**src/rtl/axi_sram_pkg.sv**
```systemverilog
// Shared FSM encoding, AXI burst/response constants and beat-size helpers
// for the AXI SRAM responder.
package axi_sram_pkg;

    typedef enum logic [2:0] {
        StIdle,
        StRdReq,
        StRdWait,
        StRdData,
        StWrData,
        StWrResp
    } state_e;

    // Records which channel won the most recent grant; the other one wins the next tie.
    typedef enum logic {
        ChWrite = 1'b0,
        ChRead  = 1'b1
    } chan_e;

    localparam logic [1:0] BURST_FIXED = 2'd0;
    localparam logic [1:0] BURST_INCR  = 2'd1;
    localparam logic [1:0] BURST_WRAP  = 2'd2;

    localparam logic [1:0] RESP_OKAY   = 2'b00;
    localparam logic [1:0] RESP_SLVERR = 2'b10;

    // Bytes per beat; sizes above one word are clamped to one word.
    function automatic logic [2:0] beat_incr(input logic [2:0] size);
        case (size)
            3'd0:    return 3'd1;
            3'd1:    return 3'd2;
            default: return 3'd4;
        endcase
    endfunction

    // WRAP and the reserved encoding step through memory like INCR.
    function automatic logic burst_advances(input logic [1:0] burst);
        case (burst)
            BURST_FIXED:            return 1'b0;
            BURST_INCR, BURST_WRAP: return 1'b1;
            default:                return 1'b1;
        endcase
    endfunction

endpackage

```
**src/rtl/axi_sram_slave_if.sv**
```systemverilog
// Single-ID 32-bit AXI channel bundle between the CPU-side bridge (master)
// and the SRAM responder (slave).
interface axi_sram_slave_if;

    logic [3:0]  arid;
    logic [31:0] araddr;
    logic [7:0]  arlen;
    logic [2:0]  arsize;
    logic [1:0]  arburst;
    logic        arvalid;
    logic        arready;

    logic [3:0]  rid;
    logic [31:0] rdata;
    logic [1:0]  rresp;
    logic        rlast;
    logic        rvalid;
    logic        rready;

    logic [3:0]  awid;
    logic [31:0] awaddr;
    logic [7:0]  awlen;
    logic [2:0]  awsize;
    logic [1:0]  awburst;
    logic        awvalid;
    logic        awready;

    logic [31:0] wdata;
    logic [3:0]  wstrb;
    logic        wlast;
    logic        wvalid;
    logic        wready;

    logic [3:0]  bid;
    logic [1:0]  bresp;
    logic        bvalid;
    logic        bready;

    modport slave (
        input  arid, araddr, arlen, arsize, arburst, arvalid,
        output arready,
        output rid, rdata, rresp, rlast, rvalid,
        input  rready,
        input  awid, awaddr, awlen, awsize, awburst, awvalid,
        output awready,
        input  wdata, wstrb, wlast, wvalid,
        output wready,
        output bid, bresp, bvalid,
        input  bready
    );

    modport master (
        output arid, araddr, arlen, arsize, arburst, arvalid,
        input  arready,
        input  rid, rdata, rresp, rlast, rvalid,
        output rready,
        output awid, awaddr, awlen, awsize, awburst, awvalid,
        input  awready,
        output wdata, wstrb, wlast, wvalid,
        input  wready,
        input  bid, bresp, bvalid,
        output bready
    );

endinterface

```
**src/rtl/axi_burst_addr_gen.sv**
```systemverilog
// Burst address/beat tracker shared by the read and write paths: latches the
// request on load and advances the byte address and beat counter on step.
module axi_burst_addr_gen
    import axi_sram_pkg::*;
#(
    parameter int unsigned ADDR_W = 16
) (
    input  logic              clk,
    input  logic              reset,
    input  logic              i_load,
    input  logic [31:0]       i_addr,
    input  logic [7:0]        i_len,
    input  logic [2:0]        i_size,
    input  logic [1:0]        i_burst,
    input  logic              i_step,
    output logic [ADDR_W-1:0] o_word_addr,
    output logic              o_last
);

    localparam int unsigned BYTE_AW = ADDR_W + 2;

    // Only the bits that reach the SRAM are kept, so bursts wrap modulo the memory size.
    logic [BYTE_AW-1:0] r_addr;
    logic [7:0]         r_len;
    logic [7:0]         r_cnt;
    logic [2:0]         r_incr;
    logic               r_advance;
    logic               w_unused_addr;

    assign w_unused_addr = ^i_addr[31:BYTE_AW];

    always_ff @(posedge clk) begin
        if (reset) begin
            r_addr    <= '0;
            r_len     <= '0;
            r_cnt     <= '0;
            r_incr    <= '0;
            r_advance <= 1'b0;
        end else if (i_load) begin
            r_addr    <= i_addr[BYTE_AW-1:0];
            r_len     <= i_len;
            r_cnt     <= '0;
            r_incr    <= beat_incr(i_size);
            r_advance <= burst_advances(i_burst);
        end else if (i_step) begin
            r_cnt <= r_cnt + 8'd1;
            if (r_advance) begin
                r_addr <= r_addr + BYTE_AW'(r_incr);
            end
        end
    end

    assign o_word_addr = r_addr[BYTE_AW-1:2];
    assign o_last      = (r_cnt == r_len);

endmodule

```
**src/rtl/axi_sram_slave.sv**
```systemverilog
// AXI responder backed by a 1-cycle-latency single-port SRAM; serves one read
// or write burst at a time with alternating priority on simultaneous requests.
module axi_sram_slave
    import axi_sram_pkg::*;
#(
    parameter int unsigned ADDR_W = 16
) (
    input  logic              clk,
    input  logic              reset,
    axi_sram_slave_if.slave   axi,
    output logic              ram_en,
    output logic [3:0]        ram_wen,
    output logic [ADDR_W-1:0] ram_addr,
    output logic [31:0]       ram_wdata,
    input  logic [31:0]       ram_rdata
);

    state_e            r_state;
    state_e            w_state_next;
    chan_e             r_last_grant;
    logic [3:0]        r_id;
    logic [31:0]       r_rdata;
    logic              r_err;

    logic              w_ar_grant;
    logic              w_aw_grant;
    logic              w_w_hs;
    logic              w_step;
    logic              w_last;
    logic [ADDR_W-1:0] w_word_addr;

    assign w_ar_grant = (r_state == StIdle) && axi.arvalid &&
                        (!axi.awvalid || r_last_grant == ChWrite);
    assign w_aw_grant = (r_state == StIdle) && axi.awvalid &&
                        (!axi.arvalid || r_last_grant == ChRead);

    axi_burst_addr_gen #(
        .ADDR_W (ADDR_W)
    ) u_addr_gen (
        .clk         (clk),
        .reset       (reset),
        .i_load      (w_ar_grant || w_aw_grant),
        .i_addr      (w_ar_grant ? axi.araddr  : axi.awaddr),
        .i_len       (w_ar_grant ? axi.arlen   : axi.awlen),
        .i_size      (w_ar_grant ? axi.arsize  : axi.awsize),
        .i_burst     (w_ar_grant ? axi.arburst : axi.awburst),
        .i_step      (w_step),
        .o_word_addr (w_word_addr),
        .o_last      (w_last)
    );

    always_comb begin
        w_state_next = r_state;
        w_step       = 1'b0;
        w_w_hs       = 1'b0;
        unique case (r_state)
            StIdle: begin
                if (w_ar_grant) begin
                    w_state_next = StRdReq;
                end else if (w_aw_grant) begin
                    w_state_next = StWrData;
                end
            end
            StRdReq:  w_state_next = StRdWait;
            StRdWait: w_state_next = StRdData;
            StRdData: begin
                if (axi.rready) begin
                    if (w_last) begin
                        w_state_next = StIdle;
                    end else begin
                        w_step       = 1'b1;
                        w_state_next = StRdReq;
                    end
                end
            end
            StWrData: begin
                if (axi.wvalid) begin
                    w_w_hs = 1'b1;
                    if (w_last) begin
                        w_state_next = StWrResp;
                    end else begin
                        w_step = 1'b1;
                    end
                end
            end
            StWrResp: begin
                if (axi.bready) begin
                    w_state_next = StIdle;
                end
            end
            default: w_state_next = StIdle;
        endcase
    end

    always_ff @(posedge clk) begin
        if (reset) begin
            r_state      <= StIdle;
            r_last_grant <= ChWrite;
            r_id         <= '0;
            r_rdata      <= '0;
            r_err        <= 1'b0;
        end else begin
            r_state <= w_state_next;
            if (w_ar_grant) begin
                r_last_grant <= ChRead;
                r_id         <= axi.arid;
            end else if (w_aw_grant) begin
                r_last_grant <= ChWrite;
                r_id         <= axi.awid;
                r_err        <= 1'b0;
            end
            if (r_state == StRdWait) begin
                r_rdata <= ram_rdata;
            end
            // wlast must line up exactly with the final beat; any mismatch poisons the burst.
            if (w_w_hs && (axi.wlast != w_last)) begin
                r_err <= 1'b1;
            end
        end
    end

    always_comb begin
        axi.arready = w_ar_grant;
        axi.awready = w_aw_grant;
        axi.wready  = (r_state == StWrData);
        axi.rvalid  = (r_state == StRdData);
        axi.rlast   = (r_state == StRdData) && w_last;
        axi.rdata   = r_rdata;
        axi.rid     = r_id;
        axi.rresp   = RESP_OKAY;
        axi.bvalid  = (r_state == StWrResp);
        axi.bid     = r_id;
        axi.bresp   = r_err ? RESP_SLVERR : RESP_OKAY;
        ram_en      = (r_state == StRdReq) || w_w_hs;
        ram_wen     = w_w_hs ? axi.wstrb : 4'h0;
        ram_addr    = w_word_addr;
        ram_wdata   = w_w_hs ? axi.wdata : 32'h0;
    end

endmodule
```
**src/flat_wrapper.sv**
```systemverilog
// flat-port wrapper written by rule: the top's interface ports become plain ports
module axi_sram_slave_flat import axi_sram_pkg::*;
#(
    parameter int unsigned ADDR_W = 16
)
  (clk, reset, ram_en, ram_wen, ram_addr, ram_wdata, ram_rdata, axi_arid, axi_araddr, axi_arlen, axi_arsize, axi_arburst, axi_arvalid, axi_arready, axi_rid, axi_rdata, axi_rresp, axi_rlast, axi_rvalid, axi_rready, axi_awid, axi_awaddr, axi_awlen, axi_awsize, axi_awburst, axi_awvalid, axi_awready, axi_wdata, axi_wstrb, axi_wlast, axi_wvalid, axi_wready, axi_bid, axi_bresp, axi_bvalid, axi_bready);
  axi_sram_slave_if axi_i ();
  input  logic clk;
  input  logic reset;
  output logic ram_en;
  output logic [3:0] ram_wen;
  output logic [ADDR_W-1:0] ram_addr;
  output logic [31:0] ram_wdata;
  input  logic [31:0] ram_rdata;
  input wire logic [$bits(axi_i.arid)-1:0] axi_arid;
  input wire logic [$bits(axi_i.araddr)-1:0] axi_araddr;
  input wire logic [$bits(axi_i.arlen)-1:0] axi_arlen;
  input wire logic [$bits(axi_i.arsize)-1:0] axi_arsize;
  input wire logic [$bits(axi_i.arburst)-1:0] axi_arburst;
  input wire logic [$bits(axi_i.arvalid)-1:0] axi_arvalid;
  output wire logic [$bits(axi_i.arready)-1:0] axi_arready;
  output wire logic [$bits(axi_i.rid)-1:0] axi_rid;
  output wire logic [$bits(axi_i.rdata)-1:0] axi_rdata;
  output wire logic [$bits(axi_i.rresp)-1:0] axi_rresp;
  output wire logic [$bits(axi_i.rlast)-1:0] axi_rlast;
  output wire logic [$bits(axi_i.rvalid)-1:0] axi_rvalid;
  input wire logic [$bits(axi_i.rready)-1:0] axi_rready;
  input wire logic [$bits(axi_i.awid)-1:0] axi_awid;
  input wire logic [$bits(axi_i.awaddr)-1:0] axi_awaddr;
  input wire logic [$bits(axi_i.awlen)-1:0] axi_awlen;
  input wire logic [$bits(axi_i.awsize)-1:0] axi_awsize;
  input wire logic [$bits(axi_i.awburst)-1:0] axi_awburst;
  input wire logic [$bits(axi_i.awvalid)-1:0] axi_awvalid;
  output wire logic [$bits(axi_i.awready)-1:0] axi_awready;
  input wire logic [$bits(axi_i.wdata)-1:0] axi_wdata;
  input wire logic [$bits(axi_i.wstrb)-1:0] axi_wstrb;
  input wire logic [$bits(axi_i.wlast)-1:0] axi_wlast;
  input wire logic [$bits(axi_i.wvalid)-1:0] axi_wvalid;
  output wire logic [$bits(axi_i.wready)-1:0] axi_wready;
  output wire logic [$bits(axi_i.bid)-1:0] axi_bid;
  output wire logic [$bits(axi_i.bresp)-1:0] axi_bresp;
  output wire logic [$bits(axi_i.bvalid)-1:0] axi_bvalid;
  input wire logic [$bits(axi_i.bready)-1:0] axi_bready;
  assign axi_i.arid = axi_arid;
  assign axi_i.araddr = axi_araddr;
  assign axi_i.arlen = axi_arlen;
  assign axi_i.arsize = axi_arsize;
  assign axi_i.arburst = axi_arburst;
  assign axi_i.arvalid = axi_arvalid;
  assign axi_arready = axi_i.arready;
  assign axi_rid = axi_i.rid;
  assign axi_rdata = axi_i.rdata;
  assign axi_rresp = axi_i.rresp;
  assign axi_rlast = axi_i.rlast;
  assign axi_rvalid = axi_i.rvalid;
  assign axi_i.rready = axi_rready;
  assign axi_i.awid = axi_awid;
  assign axi_i.awaddr = axi_awaddr;
  assign axi_i.awlen = axi_awlen;
  assign axi_i.awsize = axi_awsize;
  assign axi_i.awburst = axi_awburst;
  assign axi_i.awvalid = axi_awvalid;
  assign axi_awready = axi_i.awready;
  assign axi_i.wdata = axi_wdata;
  assign axi_i.wstrb = axi_wstrb;
  assign axi_i.wlast = axi_wlast;
  assign axi_i.wvalid = axi_wvalid;
  assign axi_wready = axi_i.wready;
  assign axi_bid = axi_i.bid;
  assign axi_bresp = axi_i.bresp;
  assign axi_bvalid = axi_i.bvalid;
  assign axi_i.bready = axi_bready;
  axi_sram_slave #(.ADDR_W(ADDR_W)) u_core (.clk(clk), .reset(reset), .axi(axi_i), .ram_en(ram_en), .ram_wen(ram_wen), .ram_addr(ram_addr), .ram_wdata(ram_wdata), .ram_rdata(ram_rdata));
endmodule
```
**config.mk**
```make
export PLATFORM = ihp-sg13g2
export DESIGN_NAME = axi_sram_slave_flat
export DESIGN_NICKNAME = d
export VERILOG_FILES = /design/src/rtl/axi_sram_pkg.sv /design/src/rtl/axi_sram_slave_if.sv /design/src/rtl/axi_burst_addr_gen.sv /design/src/rtl/axi_sram_slave.sv /design/src/flat_wrapper.sv
export SDC_FILE = /design/constraint.sdc
export NUM_CORES = 1
export LEC_CHECK = 0
export BUFFER_PORTS_ARGS = -buffer_cell sg13g2_buf_2
export CELL_PAD_IN_SITES_DETAIL_PLACEMENT = 0
export CELL_PAD_IN_SITES_GLOBAL_PLACEMENT = 1
export CORE_MARGIN = 20
export CORE_UTILIZATION = 36
export DETAILED_ROUTE_END_ITERATION = 10
export PLACE_DENSITY = 0.86
export SYNTH_ARGS = -nofsm -noshare
export SYNTH_HDL_FRONTEND = slang
export SYNTH_HIERARCHICAL = 1
export SYNTH_SLANG_ARGS = --single-unit
```
**constraint.sdc**
```tcl
create_clock -name clk -period 1.98 [get_ports clk]
set_input_delay 0.198 -clock clk [delete_from_list [all_inputs] [get_ports clk]]
set_output_delay 0.198 -clock clk [all_outputs]
set_load 0.05 [all_outputs]
```
==> results.md <==
- Setup TNS: 0 ns
- WS Path Type: reg2reg
- F_max: 0.562 GHz
- H-tree depth: 4
- Final setup fails: 0
- Min Hold Slack: 0.0717 ns
- Most frequent CP cell: a21oi_1
- WL Metal3: 9010 µm
- Crit share post-route: 89.9%
- Worst skew pair latency: around 0.30 ns
- Worst-margin pin slew: 0.339 ns
- Violated checks: fanout limit
- Metal4 wire length: 103 µm
- Filler Cell Count: around 1300
- Warnings, synthesis: 5
- Initial antenna violation count: 0
- CP Cell Sequence: nor2b_1 -> and2_1 -> a21oi_1 -> nor2_1 -> and2_2 -> and4_2 -> buf_1 -> nand4_1 -> xor2_1 -> a21oi_1
- Die area: 37500 µm²
- # nets final: between 1000 and 1500
- I/O pins: 277
- Gate Count Post-Synth: 548
- Critical Path RT: about 2.2 ns
- Max Root-Sink Buffers: 2
- DP Wirelength: 18000 µm
- Starting Density: 37.6%
- GRT Total Usage: 7.50%
- Port Buf Inserts: around 250
- Final min period: 1.78 ns
- Metal2 wire length: 12100 µm
- First-pass GRT wire length: approximately 31000 µm
- Max Slew Vio Count: 0
- Power density over cell area: 600 nW/µm²
- CP max FO: 8
- Buf/Inv on CP: 1
- Root Driver: buf_8
- DP Worst Slack: 0.151 ns
- Vias: 4314
- Layout area overhead: 39.7%
- CTS Buf Count: 17
- Max_cap viols: 0
- CTS clk-pin slew, worst paths: 0.03 ns
- Clk sink count: 79
- Fin worst setup slack: 0.199 ns
- VDD IR max: 9.18 mV
- Vias/cell: 4.90
- Die width: 194 µm
- Vias in the first global route: 4571
- DRT Pass-1 Iters: 4
- CP Launch Type: register
- Mapped Area: roughly 8500 µm²
- Total gr overflow: 0
- Ant. Diodes: 0
- Placeable Area: 22600 µm²
- Max-slew headroom: 86.5%
- Avg Cell Area, Syn: 15.5 µm²
- Antenna Nets Post-Route: 0
- Largest net degree at the start of global routing: 17
- Top delay family on crit path: simple AND/OR/NAND/NOR gates
- Max stage delay cell, worst path: and4_2
- Die Ht: between 150 and 200 µm
- Pins over their fanout limit: 1
- DRC violations left: 0
- RSZ-0062 raised after global routing: no
- Largest stage delay, worst path: 0.26 ns
- Layout cell share with drive strength beyond 1: 30.2%
- Routability Congestion: 0.573
- Well Taps: 0
- Row cnt: 39
- Status: complete, but fails checks
- Endpoint class of the critical path: register
- Fin. Hold Viols: 0
- Worst Skew: 0.00632 ns
- CTS tree: built
- Iter 0 DRT Violations: 96
- DRT Wirelength: 21300 µm
- Crit path DAT: 1.95 ns
- Min-delay worst type: in2reg
- Pleak: 736 nW
- Drt wl/cell: 24.1 µm
-- cell usage in the layout (no fill, tap or decap) --
master	count
and2_1	47
nor2b_1	4
xor2_1	22
a22oi_1	2
and2_2	1
buf_16	16
nand2_1	95
nand3b_1	2
mux2_1	35
buf_1	53
a21o_1	3
nor4_1	2
and4_2	1
and3_1	4
nand3_1	14
a21oi_1	66
buf_8	1
tiehi	79
and4_1	5
nor2b_2	1
nor3_1	3
o21ai_1	24
or4_1	2
nand2b_1	3
a221oi_1	1
nor2_1	24
nor3_2	1
nand4_1	13
xnor2_1	12
dfrbpq_1	79
or2_1	3
buf_2	245
tielo	3
inv_1	15
-- final timing paths --
check / endpoint / slack (ns) / from / depth (start not counted)
setup / recovery: u_core/u_addr_gen/r_addr[7]$_SDFFE_PP0P_ / 0.20 / u_core/r_state[1]$_SDFFE_PP0P_ / 10
hold / removal: u_core/axi.rdata[3]$_SDFFE_PP0P_ / 0.07 / ram_rdata[3] / 3
setup reg to reg: u_core/u_addr_gen/r_addr[7]$_SDFFE_PP0P_ / 0.20 / u_core/r_state[1]$_SDFFE_PP0P_ / 10
hold reg to reg: u_core/axi.rdata[6]$_SDFFE_PP0P_ / 0.30 / u_core/axi.rdata[6]$_SDFFE_PP0P_ / 2
-- layout make-up --
class                           instances  area [µm²]  area share, %
Clock buffer                           17         749           6.32
Tie cell                               82         595           5.02
Multi-Input combinational cell        390        3950           33.3
Sequential cell                        79        3870           32.6
Clock inverter                          1        5.44         0.0459
Inverter                               14        76.2          0.643
Timing Repair Buffer                  298        2610           22.0
-- metal layers --
layer | vias to the layer above | global-route usage (%) | share of wire (%)
Metal3 | 21 | 11.7 | 42
Metal1 | 2448 | - | -
Metal2 | 1845 | 19.1 | 57
Metal5 | - | 0 | 0
Metal4 | 0 | 0 | 0.48
-- what timing repair did --
item                                    in CTS  in global routing
hold buffers                                 0                  0
gates resized for setup                      0                  1
setup buffers                                0                  0
endpoints found under the setup margin       0                  2
-- per-stage QoR --
step	utilization [%]	cell area [µm²]	instances	power [mW]
finish	52.5	11900	881	7.12
global route	52.5	11900	881	7.47
CTS	52.5	11900	881	7.19
detailed placement	49.2	11100	863	5.44
global placement	49.2	11100	863	5.43
floorplan	-	9060	627	4.79
-- power breakdown --
part	switching, mW	internal, mW
combinational	1.59	0.909
clock	0.514	1.21
sequential	0.191	2.70
total	2.30	4.82
-- tightest hold or removal path, cell delays in order --
cell	delay, ns
buf_2	0.06
nand2_1	0.03
a21oi_1	0.05
-- flip-flops by register name (all words and copies together), names as in the netlist --
register	cells
u_core/r_err	1
u_core/axi.bid	4
u_core/r_state	3
u_core/u_addr_gen/r_len	8
u_core/u_addr_gen/r_cnt	8
u_core/u_addr_gen/r_advance	1
u_core/u_addr_gen/r_addr	18
u_core/u_addr_gen/r_incr	3
u_core/axi.rdata	32
u_core/r_last_grant	1
Note: power is estimated with default switching activity, not from simulation.
